### src/rtl/country_sensor.sv
// Loop-detector conditioning: synchronise, debounce, gap-hold and count vehicles,
// with a fail-safe permanent call when the detector is stuck active.
module country_sensor #(
  parameter int unsigned DEBOUNCE = 4,
  parameter int unsigned HOLD     = 8,
  parameter int unsigned STUCK    = 255,
  parameter int unsigned CNT_W    = 8
) (
  input  logic             clock,
  input  logic             clear,
  input  logic             det_raw,
  input  logic             count_clr,
  output logic             x,
  output logic [CNT_W-1:0] car_count,
  output logic             fault,
  output logic [1:0]       state_dbg
);

  localparam int unsigned TMAX  = (STUCK > HOLD) ? STUCK : HOLD;
  localparam int unsigned TMR_W = $clog2(TMAX + 1);
  localparam int unsigned DB_W  = $clog2(DEBOUNCE + 1);
  localparam logic [CNT_W-1:0] CNT_MAX = '1;

  typedef enum logic [1:0] {
    S_IDLE    = 2'd0,
    S_PRESENT = 2'd1,
    S_HOLD    = 2'd2,
    S_FAULT   = 2'd3
  } state_t;

  state_t            state;
  logic              s1;
  logic              s2;
  logic              det_db;
  logic [DB_W-1:0]   db_cnt;
  logic [TMR_W-1:0]  tmr;
  logic              car_inc;

  // Two-flop synchroniser for the asynchronous detector.
  always_ff @(posedge clock or posedge clear) begin
    if (clear) begin
      s1 <= 1'b0;
      s2 <= 1'b0;
    end else begin
      s1 <= det_raw;
      s2 <= s1;
    end
  end

  // Level flips only after DEBOUNCE consecutive disagreeing samples.
  always_ff @(posedge clock or posedge clear) begin
    if (clear) begin
      det_db <= 1'b0;
      db_cnt <= '0;
    end else if (s2 == det_db) begin
      db_cnt <= '0;
    end else if (db_cnt == DB_W'(DEBOUNCE - 1)) begin
      det_db <= s2;
      db_cnt <= '0;
    end else begin
      db_cnt <= db_cnt + 1'b1;
    end
  end

  always_ff @(posedge clock or posedge clear) begin
    if (clear) begin
      state <= S_IDLE;
      tmr   <= '0;
    end else begin
      case (state)
        S_IDLE: begin
          if (det_db) begin
            state <= S_PRESENT;
            tmr   <= '0;
          end
        end
        S_PRESENT: begin
          tmr <= tmr + 1'b1;
          if (!det_db) begin
            state <= S_HOLD;
            tmr   <= '0;
          end else if (tmr == TMR_W'(STUCK - 1)) begin
            state <= S_FAULT;
          end
        end
        S_HOLD: begin
          tmr <= tmr + 1'b1;
          // Presence returning inside the gap is the same vehicle: no count.
          if (det_db) begin
            state <= S_PRESENT;
            tmr   <= '0;
          end else if (tmr == TMR_W'(HOLD - 1)) begin
            state <= S_IDLE;
          end
        end
        S_FAULT: begin
          if (!det_db) state <= S_IDLE;
        end
        default: state <= S_IDLE;
      endcase
    end
  end

  assign car_inc = (state == S_IDLE) && det_db;

  // Clear takes effect before the increment, so clear+increment yields 1.
  always_ff @(posedge clock or posedge clear) begin
    if (clear) begin
      car_count <= '0;
    end else if (car_inc) begin
      if (count_clr)                 car_count <= CNT_W'(1);
      else if (car_count != CNT_MAX) car_count <= car_count + 1'b1;
    end else if (count_clr) begin
      car_count <= '0;
    end
  end

  assign x         = (state != S_IDLE);
  assign fault     = (state == S_FAULT);
  assign state_dbg = state;

endmodule

### config.mk
export PLATFORM = asap7
export DESIGN_NAME = country_sensor
export DESIGN_NICKNAME = d
export VERILOG_FILES = /design/src/rtl/country_sensor.sv
export SDC_FILE = /design/constraint.sdc
export NUM_CORES = 1
export LEC_CHECK = 0
export BUFFER_PORTS_ARGS = -buffer_cell BUFx4_ASAP7_75t_R
export CELL_PAD_IN_SITES_DETAIL_PLACEMENT = 2
export CELL_PAD_IN_SITES_GLOBAL_PLACEMENT = 2
export CORE_MARGIN = 0.75
export CORE_UTILIZATION = 40
export CORNER = BC
export DETAILED_ROUTE_END_ITERATION = 16
export GPL_ROUTABILITY_DRIVEN = 0
export HOLD_SLACK_MARGIN = 15.0
export PLACE_DENSITY_LB_ADDON = 0.1
export SYNTH_ARGS = -nofsm -noshare
export SYNTH_HDL_FRONTEND = slang
export SYNTH_SLANG_ARGS = --single-unit
### constraint.sdc
# times in ps, capacitances in fF
create_clock -name clock -period 260 [get_ports clock]
set_input_delay 26 -clock clock [delete_from_list [all_inputs] [get_ports clock]]
set_output_delay 26 -clock clock [all_outputs]
set_load 5 [all_outputs]
# ---- After elaboration in Yosys (flattened, before gate mapping)
# Index checks and enable logic that the tools add are counted.
dict set report word_totals {
  ff_bits 24
  input_bits 4
  wordCells 50
  output_inout_bits 12
}
dict set report op_classes {
  eq_ne 12
  add_sub_neg 3
  bitwise 1
  n_reduce_logical 10
  mux 17
}
# cell count
set ops {}
lappend ops {{$mux W8} 7}
lappend ops {{$pmux W8 S3} 1}
lappend ops {{$add A8 B1 Y8 const B} 2}
lappend ops {{$mux W2} 6}
lappend ops {{$eq A8 B3 Y1 const B} 1}
lappend ops {{$eq A8 B8 Y1 const B} 1}
lappend ops {{$ne A8 B8 Y1 const B} 1}
lappend ops {{$pmux W2 S4} 1}
lappend ops {{$mux W3} 2}
lappend ops {{$ne A3 B3 Y1 const B} 2}
lappend ops {{$reduce_and A2 Y1} 3}
lappend ops {{$reduce_bool A2 Y1} 3}
lappend ops {{$eq A2 B2 Y1 const B} 2}
lappend ops {{$ne A2 B2 Y1 const B} 2}
lappend ops {{$reduce_and A4 Y1} 1}
lappend ops {{$add A3 B1 Y3 const B} 1}
lappend ops {{$eq A3 B2 Y1 const B} 1}
lappend ops {{$reduce_bool A3 Y1} 1}
lappend ops {{$eq A2 B1 Y1 const B} 1}
lappend ops {{$logic_not A2 Y1} 1}
lappend ops {{$eq A1 B1 Y1} 1}
lappend ops {{$logic_and A1 B1 Y1} 1}
lappend ops {{$not A1 Y1} 1}

# ---- Longest topological paths before layout
# Gate-level depths: netlist of run 1.
dict set report depth {
  depth_word 4
  mapped_depth 5
  mapped_depth_nobuf 4
}

# ---- Worst setup path after synthesis of run 1
# Ideal clock, no wire load.
dict set report synth_path {
  path_kind {reg-to-reg}
  startpoint {register tmr[2]}
  endpoint {register tmr[7]}
  setup_slack_ps 85.5
  t_arrival_ps 168.8
  setup_ps 5.6
  n_path_buf 1
  path_stages_with_launch 6
  required_ps 254.4
  synth_period_minus_slack_ps 174.5
  cell_sequence {DFFASRHQNx1 > BUFx6f > OR5x2 > OR2x2 > OA211x2 > OR3x2}
}
dict set report synth_between {
  elab_chain_cells 3
  elab_cells_between_ends 4
  classes_between {add/sub: 1; mux: 3}
}
# item line
set synth_rtl {}
lappend synth_rtl {{from (decl)} 36} ;# logic [TMR_W-1:0] tmr;
lappend synth_rtl {{from (signal assigned)} 78} ;# tmr <= tmr + 1'b1;
lappend synth_rtl {{from (signal assigned)} 87} ;# tmr <= tmr + 1'b1;
lappend synth_rtl {{$add A8 B1 Y8 (*)} {78, 87}}
lappend synth_rtl {{$mux W8 (on tied branches)} {89, 79}}
lappend synth_rtl {{$pmux W8 S3 (*)} 70} ;# case (state)
# Mark *: on every way between the ends. The rest lies on a longest branch, timed or not.
# A chain may end at the register's enable or synchronous reset.

# ---- Worst setup path in the final report of run 1
dict set report layout_path {
  startpoint {register state[1] (netlist: state_dbg[1])}
  endpoint {output port fault}
}
dict set report layout_between {
  elab_chain_cells 1
}
# item line
set layout_rtl {}
lappend layout_rtl {{from (decl)} 31} ;# state_t state;
lappend layout_rtl {{from (signal assigned)} 67} ;# state <= S_IDLE;
lappend layout_rtl {{from (signal assigned)} 73} ;# state <= S_PRESENT;
lappend layout_rtl {{from (signal assigned)} 80} ;# state <= S_HOLD;
lappend layout_rtl {{$eq A2 B2 Y1} 119} ;# assign fault = (state == S_FAULT);
lappend layout_rtl {{to (decl)} 15} ;# output logic fault,
# Every way passes these cells.

==> qor.txt, run 1 <==
vias in the first global route = 1,765
maximum vdd drop = 3.65 mV
share of cells above drive strength 1 = 30.0%
initial core utilization = 41.2%
Tmin final = 210 ps
Yosys cell types = 33
Peak Freq = 4760 MHz
die width = 8.95 um
total global routing overflow = 0
LEAKAGE = 12.9 nW
setup TNS = 0 ps
RSZ-0062 raised after global routing = false
hold buffers post-CTS = 5
Crit Path Class = register to output port
DRC violations left = 0
final period utilization = 80.8%
Crit path buffers/inverters = 3
Num CTS Buffers = 3
sequential share of the synthesized area = 41.0%
clock buffer depth = 2
Synth area leaders = DFFASRHQNx1, AO21x1, AOI21x1, NAND2x1, INVx1
Yosys Warn Count = 1
max_slew headroom = 50.3%
Yosys reg bits = 24
Global Route Usage Sum = 7.85%
Buffers on Ports = 15
clock-pin slew of the registers on the worst-case setup and hold paths = 31 ps
Routed WL per cell = 1.85 um
Total Wirelength = 475 um
CP delay by family, top = buffers and inverters
Crit path largest cell delay = 53 ps
core footprint = 53.9 sq um
DRT iter0 DRCs = 27
diodes inserted = 0
DRT antenna net count = 0
Core Rows = 27
share of the synthesized area in the top cell type = 41.0%
Req. time, crit path = 234 ps
worst-skew pair later-pin latency = 37 ps
DIE HEIGHT = 8.95 um
first-pass GRT wire length = 793 um
DP HPWL = 356 um
pin count of the biggest net entering global routing = 25
placed insts = 248
Mapped Area = 22.2 sq um
slowest stage cell, crit path = DFFASRHQNx1
MaxCap Viol Count = 0
Slew Viols, Final = 0
non-filler cells, final = 257
CP cell instances = BUFx3, OR2x2, INVx1, BUFx4
Via density = 6.40
top-level I/O count = 16
CP Capture Type = output port
Area Growth Syn to Fin = 18.8%
total die area = 80.1 sq um
Nets = 208
status = finished, final reports clean
H-Tree Depth = 1
Synth Area per Inst = 0.136 sq um
Slew @ Worst Pin = 159 ps
post-synthesis cell count = 163
CP arrival = 184 ps
clock root cell = BUFx2
final setup fails = 0
final hold vios = 0
Pwr per Cell Area = 21,200 nW/um^2
drt pass-1 iters = 4
hold slack = 18.7 ps
Sink Count = 24
postcts setup bufs = 0
HP Class = input pin to register
Post-CTS Resized = 0
Worst Setup Start Kind = register
Final Skew = 3.56 ps
Vias = 1,646
area leader, netlist = DFFASRHQNx1
clock tree from TritonCTS = done
critical path peak fanout = 17
-- cell families after synthesis --
family	Yosys count	synth area share [%]
flip-flops	24	41.0
buffers and inverters	32	8.86
AND/OR/NAND/NOR	62	26.7
AO/OA/AOI/OAI	41	21.1
other	1	0.197
XOR/XNOR	3	2.17
-- Yosys cell counts --
master and number:
AOI21x1 8, INVx3 1, AO21x1 11, OR3x2 1
AOI211x1 2, OR3x1 6, OA21x2 2, OA211x2 7
OR2x2 7, AND3x1 5, AND4x1 3, NOR3x1 1
BUFx2 5, OAI22x1 3, NOR2x1 7, BUFx4f 1
INVx1 19, OR5x1 3, OR4x1 7, DFFASRHQNx1 24
OA22x2 1, TIEHIx1 1, XOR2x2 3, BUFx3 2
OAI21x1 6, OR4x2 3, AND2x2 6, AND5x1 2
BUFx6f 2, OR5x2 1, AO22x1 1, NAND2x1 10
INVx2 2
-- worst paths after layout --
path                               from            to  slack [ps]  cells past startpoint
hold reg to reg                      s1            s2          33                      1
min in group asynchronous         clear            s2          30                      2
setup reg to reg                 det_db  car_count[3]          60                      4
max in group asynchronous         clear        tmr[5]         206                      2
hold / removal                count_clr  car_count[4]          19                      4
setup / recovery           state_dbg[1]         fault          50                      4
-- registers in the layout, summed over array words and instances (netlist names) --
name       flops
car_count      8
det_db         1
s1             1
db_cnt         3
tmr            8
state_dbg      2
s2             1
-- power by group --
part	internal [mW]	leakage (nW)	switching, mW	total, mW
clock network	0.0332	0.283	0.0443	0.0775
logic	0.133	10.1	0.172	0.305
registers	0.131	2.53	0.0456	0.176
total	0.297	12.9	0.262	0.559
-- metal layers --
metal  routed length [um]  GRT usage (%)
M3                    260           18.0
M6                      0              0
M4                     22           1.89
M7                      0              0
M5                     13           2.70
M2                    179           15.1
-- worst register-to-register path: stages (launching register included) --
cell	delay (ps)
DFFASRHQNx1	81
INVx2	31
AND5x1	41
AND3x1	21
OA21x2	16
-- per-stage QoR --
stage,power [mW],utilization [%],cell area [sq um],setup slack (ps)
finish,0.559,48.9,26.4,49.9
global route,0.581,48.9,26.4,45.9
CTS,0.561,48.9,26.4,53.5
detailed placement,0.484,47.5,25.6,63.1
global placement,0.478,47.5,25.6,68.1
floorplan,0.443,-,23.2,85.5
-- cell type report --
class / instances / area (sq um)
repair buffers: 23 / 2.16
fillers: 364 / 27.5
multi-input cells: 106 / 11.1
flip-flops and latches: 24 / 9.10
tie cells: 24 / 1.05
well taps: 54 / 1.57
inverters: 22 / 1.02
clock buffers: 4 / 0.394
-- placed cells by master, fill, tap and decap left out, types with 3 or more instances in the layout --
cell type,Yosys,routed
DFFASRHQNx1,24,24
XOR2x2,3,3
OR2x2,7,7
OAI21x1,6,6
AND2x2,6,6
AND3x1,5,5
NOR2x1,7,7
INVx1,19,19
BUFx2,5,8
OAI22x1,3,3
AND4x1,3,3
TIEHIx1,1,24
AOI21x1,8,8
BUFx4,0,15
AO21x1,11,11
OR5x1,3,3
BUFx3,2,3
OR3x1,6,6
OR4x1,7,7
OR4x2,3,3
OA211x2,7,7
NAND2x1,10,10
No activity file was read; power rests on OpenSTA's default activity.
==> run 2: changes to the inputs <==
--- a/config.mk
+++ b/config.mk
@@ -9,7 +9,7 @@
 export CELL_PAD_IN_SITES_DETAIL_PLACEMENT = 2
 export CELL_PAD_IN_SITES_GLOBAL_PLACEMENT = 2
 export CORE_MARGIN = 0.75
-export CORE_UTILIZATION = 40
+export CORE_UTILIZATION = 36
 export CORNER = BC
 export DETAILED_ROUTE_END_ITERATION = 16
 export GPL_ROUTABILITY_DRIVEN = 0
==> constraint.sdc (replaced) <==
# times in ps, capacitances in fF
create_clock -name clock -period 190 [get_ports clock]
set_input_delay 19 -clock clock [delete_from_list [all_inputs] [get_ports clock]]
set_output_delay 19 -clock clock [all_outputs]
set_load 5 [all_outputs]
==> qor.txt, run 2 (synthesis gave the netlist of run 1 again) <==
status = finished, final reports clean (unchanged)
Crit Path Class = register to register (was register to output port)
final period utilization = 95.6%
Buffers on Ports = 15 (unchanged)
clock buffer depth = 2 (unchanged)
total die area = 87.5 sq um (was 80.1 sq um)
final hold vios = 0 (unchanged)
final setup fails = 0 (unchanged)
clock root cell = BUFx2 (unchanged)
max_slew headroom = 75.9% (was 50.3%)
Nets = 232 (was 208)
clock tree from TritonCTS = done (unchanged)
Via density = 6.13 (was 6.40)
die width = 9.35 um (was 8.95 um)
CP arrival = 219 ps (was 184 ps)
worst-skew pair later-pin latency = 38 ps (was 37 ps)
Final Skew = 3.84 ps (was 3.56 ps)
worst reg2reg startpoint = car_count[1] (was det_db)
Tmin final = 182 ps
maximum vdd drop = 5.39 mV (was 3.65 mV)
Sink Count = 24 (unchanged)
Pwr per Cell Area = 29,300 nW/um^2 (was 21,200 nW/um^2)
Num CTS Buffers = 3 (unchanged)
Area Growth Syn to Fin = 28.2% (was 18.8%)
flop2flop setup slack = 8 ps (was 60 ps)
Core Rows = 28 (was 27)
Global Route Usage Sum = 7.44% (was 7.85%)
Design Power = 0.834 mW (was 0.559 mW)
first-pass GRT wire length = 829 um (was 793 um)
CP Capture Type = register (was output port)
vias in the first global route = 1,754 (was 1,765)
DIE HEIGHT = 9.35 um (was 8.95 um)
diodes inserted = 0 (unchanged)
share of cells above drive strength 1 = 37.4% (was 30.0%)
Reg2Reg Capture Point = car_count[5] (was car_count[3])
Peak Freq = 5500 MHz
Slew Viols, Final = 0 (unchanged)
Routed WL per cell = 1.80 um (was 1.85 um)
HP Class = input pin to register (unchanged)
core footprint = 59.2 sq um (was 53.9 sq um)
Placed Instance Area = 26.8 sq um (was 25.6 sq um)
MaxCap Viol Count = 0 (unchanged)
total global routing overflow = 0 (unchanged)
Total Wirelength = 509 um (was 475 um)
capture point of the critical path = car_count[5] (was fault)
DP HPWL = 371 um (was 356 um)
Top Registers = car_count (8), tmr (8), db_cnt (3) (unchanged)
initial core utilization = 37.5% (was 41.2%)
reg2reg path depth = 4 (unchanged)
DRC violations left = 0 (unchanged)
RSZ-0062 raised after global routing = false (unchanged)
Critical path origin = car_count[1] (was state_dbg[1])
LEAKAGE = 15.0 nW (was 12.9 nW)
top-level I/O count = 16 (unchanged)
Worst Setup Start Kind = register (unchanged)
pin count of the biggest net entering global routing = 19 (was 25)
cell area after layout = 28.5 sq um (was 26.4 sq um)
H-Tree Depth = 1 (unchanged)
DRT antenna net count = 0 (unchanged)
Req. time, crit path = 228 ps (was 234 ps)
DRT iter0 DRCs = 32 (was 27)
drt pass-1 iters = 2 (was 4)
most frequent cells in the layout = DFFASRHQNx1, TIEHIx1, BUFx3 (was DFFASRHQNx1, TIEHIx1, INVx1)
Vias = 1,734 (was 1,646)
Hold Path Depth = 4 (unchanged)
setup TNS = 0 ps (unchanged)
hold slack = 17.2 ps (was 18.7 ps)
Slew @ Worst Pin = 77.2 ps (was 159 ps)
clock-pin slew of the registers on the worst-case setup and hold paths = 33 ps (was 31 ps)
critical path peak fanout = 6 (was 17)
[run 2: cell count changes in the layout (fill, tap and decap cells not counted)]
cell    change
BUFx2       +3
BUFx3      +20
BUFx8       -1
INVx3       +1
BUFx6f      +1
[run 2: power breakdown]
| group | switching [mW] | total [mW] | internal, mW |
|---|---|---|---|
| Clock | 0.0639 | 0.0888 | 0.0249 |
| Combinational | 0.288 | 0.540 | 0.252 |
| Sequential | 0.0267 | 0.205 | 0.178 |
[run 2: worst min-delay path by stage]
stage	to	startpoint	slack, ps
3_5_place_dp	s1	det_raw	25
2_1_floorplan	s1	det_raw	9
6_report	s1	det_raw	17
5_1_grt	s1	det_raw	16
4_1_cts	s1	det_raw	17
3_3_place_gp	s1	det_raw	25
[run 2: metrics by stage]
stage | setup WS (ps) | util (%) | std cells
final | 8.29 | 48.1 | 283
after global routing | 4.26 | 48.1 | 283
after CTS | 0.668 | 47.0 | 276
after detailed placement | 9.13 | 45.3 | 263
after global placement | 14.6 | 45.3 | 263
after floorplan | 15.5 | - | 186
[run 2: area by class of cell]
cell class / instances / area, sq um
well taps: 56 / 1.63
inverters: 22 / 1.02
flip-flops and latches: 24 / 9.10
tie cells: 24 / 1.05
multi-input cells: 106 / 11.1
clock inverters: 1 / 0.0729
repair buffers: 47 / 4.27
clock buffers: 3 / 0.219
fillers: 418 / 30.7
[run 2: worst max-delay path: stages (launching register included)]
cell and delay, ps:
DFFASRHQNx1 52, OR4x1 32, OR4x1 42, OR4x1 29
OA211x2 26
[run 2: metal layers]
layer	vias up	wire, um	track usage, %
M6	0	0	0
M5	0	12	2.21
M4	12	28	2.06
M2	994	200	15.4
M1	671	-	-
M3	57	268	16.2
M7	-	0	0
[run 2: timing repair]
item | in CTS | in global routing
gates resized for setup | 1 | 2
hold buffers | 8 | 0
hold endpoints to repair | 19 | 0
setup endpoints to repair | 1 | 1
setup buffers | 1 | 7
==> run 3: changes to the inputs <==
--- a/config.mk
+++ b/config.mk
@@ -8,6 +8,7 @@
 export BUFFER_PORTS_ARGS = -buffer_cell BUFx4_ASAP7_75t_R
 export CELL_PAD_IN_SITES_DETAIL_PLACEMENT = 2
 export CELL_PAD_IN_SITES_GLOBAL_PLACEMENT = 2
+export CORE_ASPECT_RATIO = 0.9
 export CORE_MARGIN = 0.75
 export CORE_UTILIZATION = 36
 export CORNER = BC
==> qor.txt, run 3 (synthesis gave the netlist of run 1 again) <==
status = finished, final reports clean (unchanged)
core footprint = 60.2 sq um (was 59.2 sq um)
final setup fails = 0 (unchanged)
CP Capture Type = output port (was register)
most frequent cells in the layout = DFFASRHQNx1, TIEHIx1, INVx1 (was DFFASRHQNx1, TIEHIx1, BUFx3)
Slew @ Worst Pin = 81.6 ps (was 77.2 ps)
capture point of the critical path = fault (was car_count[5])
Critical path origin = state_dbg[1] (was car_count[1])
Vias = 1,700 (was 1,734)
Buffers on Ports = 15 (unchanged)
initial core utilization = 36.9% (was 37.5%)
hold slack = 16.2 ps (was 17.2 ps)
flop2flop setup slack = 7 ps (was 8 ps)
LEAKAGE = 15.2 nW (was 15.0 nW)
final period utilization = 96.9% (was 95.6%)
Area Growth Syn to Fin = 27.9% (was 28.2%)
Total Wirelength = 498 um (was 509 um)
HP Class = input pin to register (unchanged)
pin count of the biggest net entering global routing = 19 (unchanged)
Reg2Reg Capture Point = tmr[3] (was car_count[5])
clock tree from TritonCTS = done (unchanged)
drt pass-1 iters = 2 (unchanged)
Core Rows = 27 (was 28)
Peak Freq = 5430 MHz (was 5500 MHz)
Top Registers = car_count (8), tmr (8), db_cnt (3) (unchanged)
clock root cell = BUFx2 (unchanged)
Nets = 230 (was 232)
Worst Setup Start Kind = register (unchanged)
die width = 9.78 um (was 9.35 um)
Design Power = 0.833 mW (was 0.834 mW)
critical path peak fanout = 3 (was 6)
fill cell count = 416 (was 418)
placed insts = 261 (was 263)
Num CTS Buffers = 3 (unchanged)
Via density = 6.09 (was 6.13)
Final Skew = 4.32 ps (was 3.84 ps)
fraction of power consumed by the clock network = 10.9% (was 10.6%)
non-filler cells, final = 279 (was 283)
Req. time, crit path = 171 ps (was 228 ps)
Slew Viols, Final = 0 (unchanged)
Seq pwr share = 25.4% (was 24.6%)
Int Power = 0.455 mW (about the same)
DIE HEIGHT = 8.95 um (was 9.35 um)
worst-skew pair later-pin latency = 38 ps (about the same)
clock buffer depth = 2 (unchanged)
MaxCap Viol Count = 0 (unchanged)
Net Sw Frac = 45.4% (was 45.5%)
NetSw = 0.378 mW (was 0.379 mW)
share of cells above drive strength 1 = 36.9% (was 37.4%)
total die area = 87.5 sq um (about the same)
DRT iter0 DRCs = 36 (was 32)
Tmin final = 184 ps (was 182 ps)
H-Tree Depth = 1 (unchanged)
setup TNS = 0 ps (unchanged)
final hold vios = 0 (unchanged)
Pwr per Cell Area = 29,300 nW/um^2 (about the same)
Crit Path Class = register to output port (was register to register)
Global Route Usage Sum = 7.39% (was 7.44%)
Routed WL per cell = 1.78 um (was 1.80 um)
worst reg2reg startpoint = state_dbg[1] (was car_count[1])
DRT antenna net count = 0 (unchanged)
first-pass GRT wire length = 809 um (was 829 um)
max_slew headroom = 74.5% (was 75.9%)
total global routing overflow = 0 (unchanged)
top-level I/O count = 16 (unchanged)
diodes inserted = 0 (unchanged)
reg2reg path depth = 6 (was 4)
DP HPWL = 376 um (was 371 um)
Comb power frac = 63.7% (was 64.7%)
vias in the first global route = 1,709 (was 1,754)
Sink Count = 24 (unchanged)
DRC violations left = 0 (unchanged)
CP arrival = 165 ps (was 219 ps)
clock-pin slew of the registers on the worst-case setup and hold paths = 35 ps (was 33 ps)
maximum vdd drop = 6.82 mV (was 5.39 mV)
run 3: cell types whose count changed in the layout (fill, tap and decap cells not counted):
cell and change:
BUFx3 -5, BUFx6f +3
run 3: metrics by stage:
step / utilization, % / worst slack [ps] / cell area [sq um]
floorplan: - / 15.5 / 23.2
global placement: 44.5 / 12.9 / 26.8
detailed placement: 44.5 / 11.5 / 26.8
CTS: 46.7 / 1.67 / 28.1
global route: 47.2 / -0.187 / 28.4
finish: 47.2 / 5.86 / 28.4
run 3: metal layers:
metal	track usage (%)	vias up	wire, um
M7	0	-	0
M6	0	0	0
M5	1.60	0	7
M4	2.29	11	22
M3	16.6	44	266
M2	15.1	978	201
M1	-	667	-
run 3: worst min path at each step:
stage | startpoint | endpoint | slack (ps) | depth (start not counted)
after floorplan | det_raw | s1 | 9 | 0
after global placement | det_raw | s1 | 25 | 1
final | det_raw | s1 | 16 | 4
after CTS | det_raw | s1 | 16 | 4
after global routing | det_raw | s1 | 16 | 4
after detailed placement | det_raw | s1 | 25 | 1
run 3: worst max-delay path, cell delays in order, from the launching register on:
cell and delay, ps:
DFFASRHQNx1 56, BUFx6f 18, OR2x2 19, INVx1 10, BUFx4 22
run 3: power by group through the flow:
| stage | clock [mW] | combinational (mW) | sequential (mW) |
|---|---|---|---|
| after floorplan | 0 | 0.405 | 0.201 |
| after global placement | 0 | 0.474 | 0.214 |
| after detailed placement | 0 | 0.478 | 0.215 |
| after CTS | 0.0940 | 0.515 | 0.212 |
| after global routing | 0.0974 | 0.555 | 0.215 |
| final | 0.0908 | 0.530 | 0.212 |
run 3: final cells by class:
cell class	instances	area, sq um	area share [%]
Tie cell	24	1.05	3.70
Inverter	22	1.02	3.59
Multi-Input combinational cell	106	11.1	39.1
Clock buffer	3	0.219	0.770
Sequential cell	24	9.10	32.0
Clock inverter	1	0.0729	0.257
Tap cell	54	1.57	5.54
Timing Repair Buffer	45	4.27	15.0
run 3: repair_timing:
action	CTS	global route
hold endpoints to repair	20	0
hold buffers	8	0
cloned	0	0
setup endpoints to repair	1	1
setup buffers	3	3
gates resized for setup	6	0
pin swaps	0	0
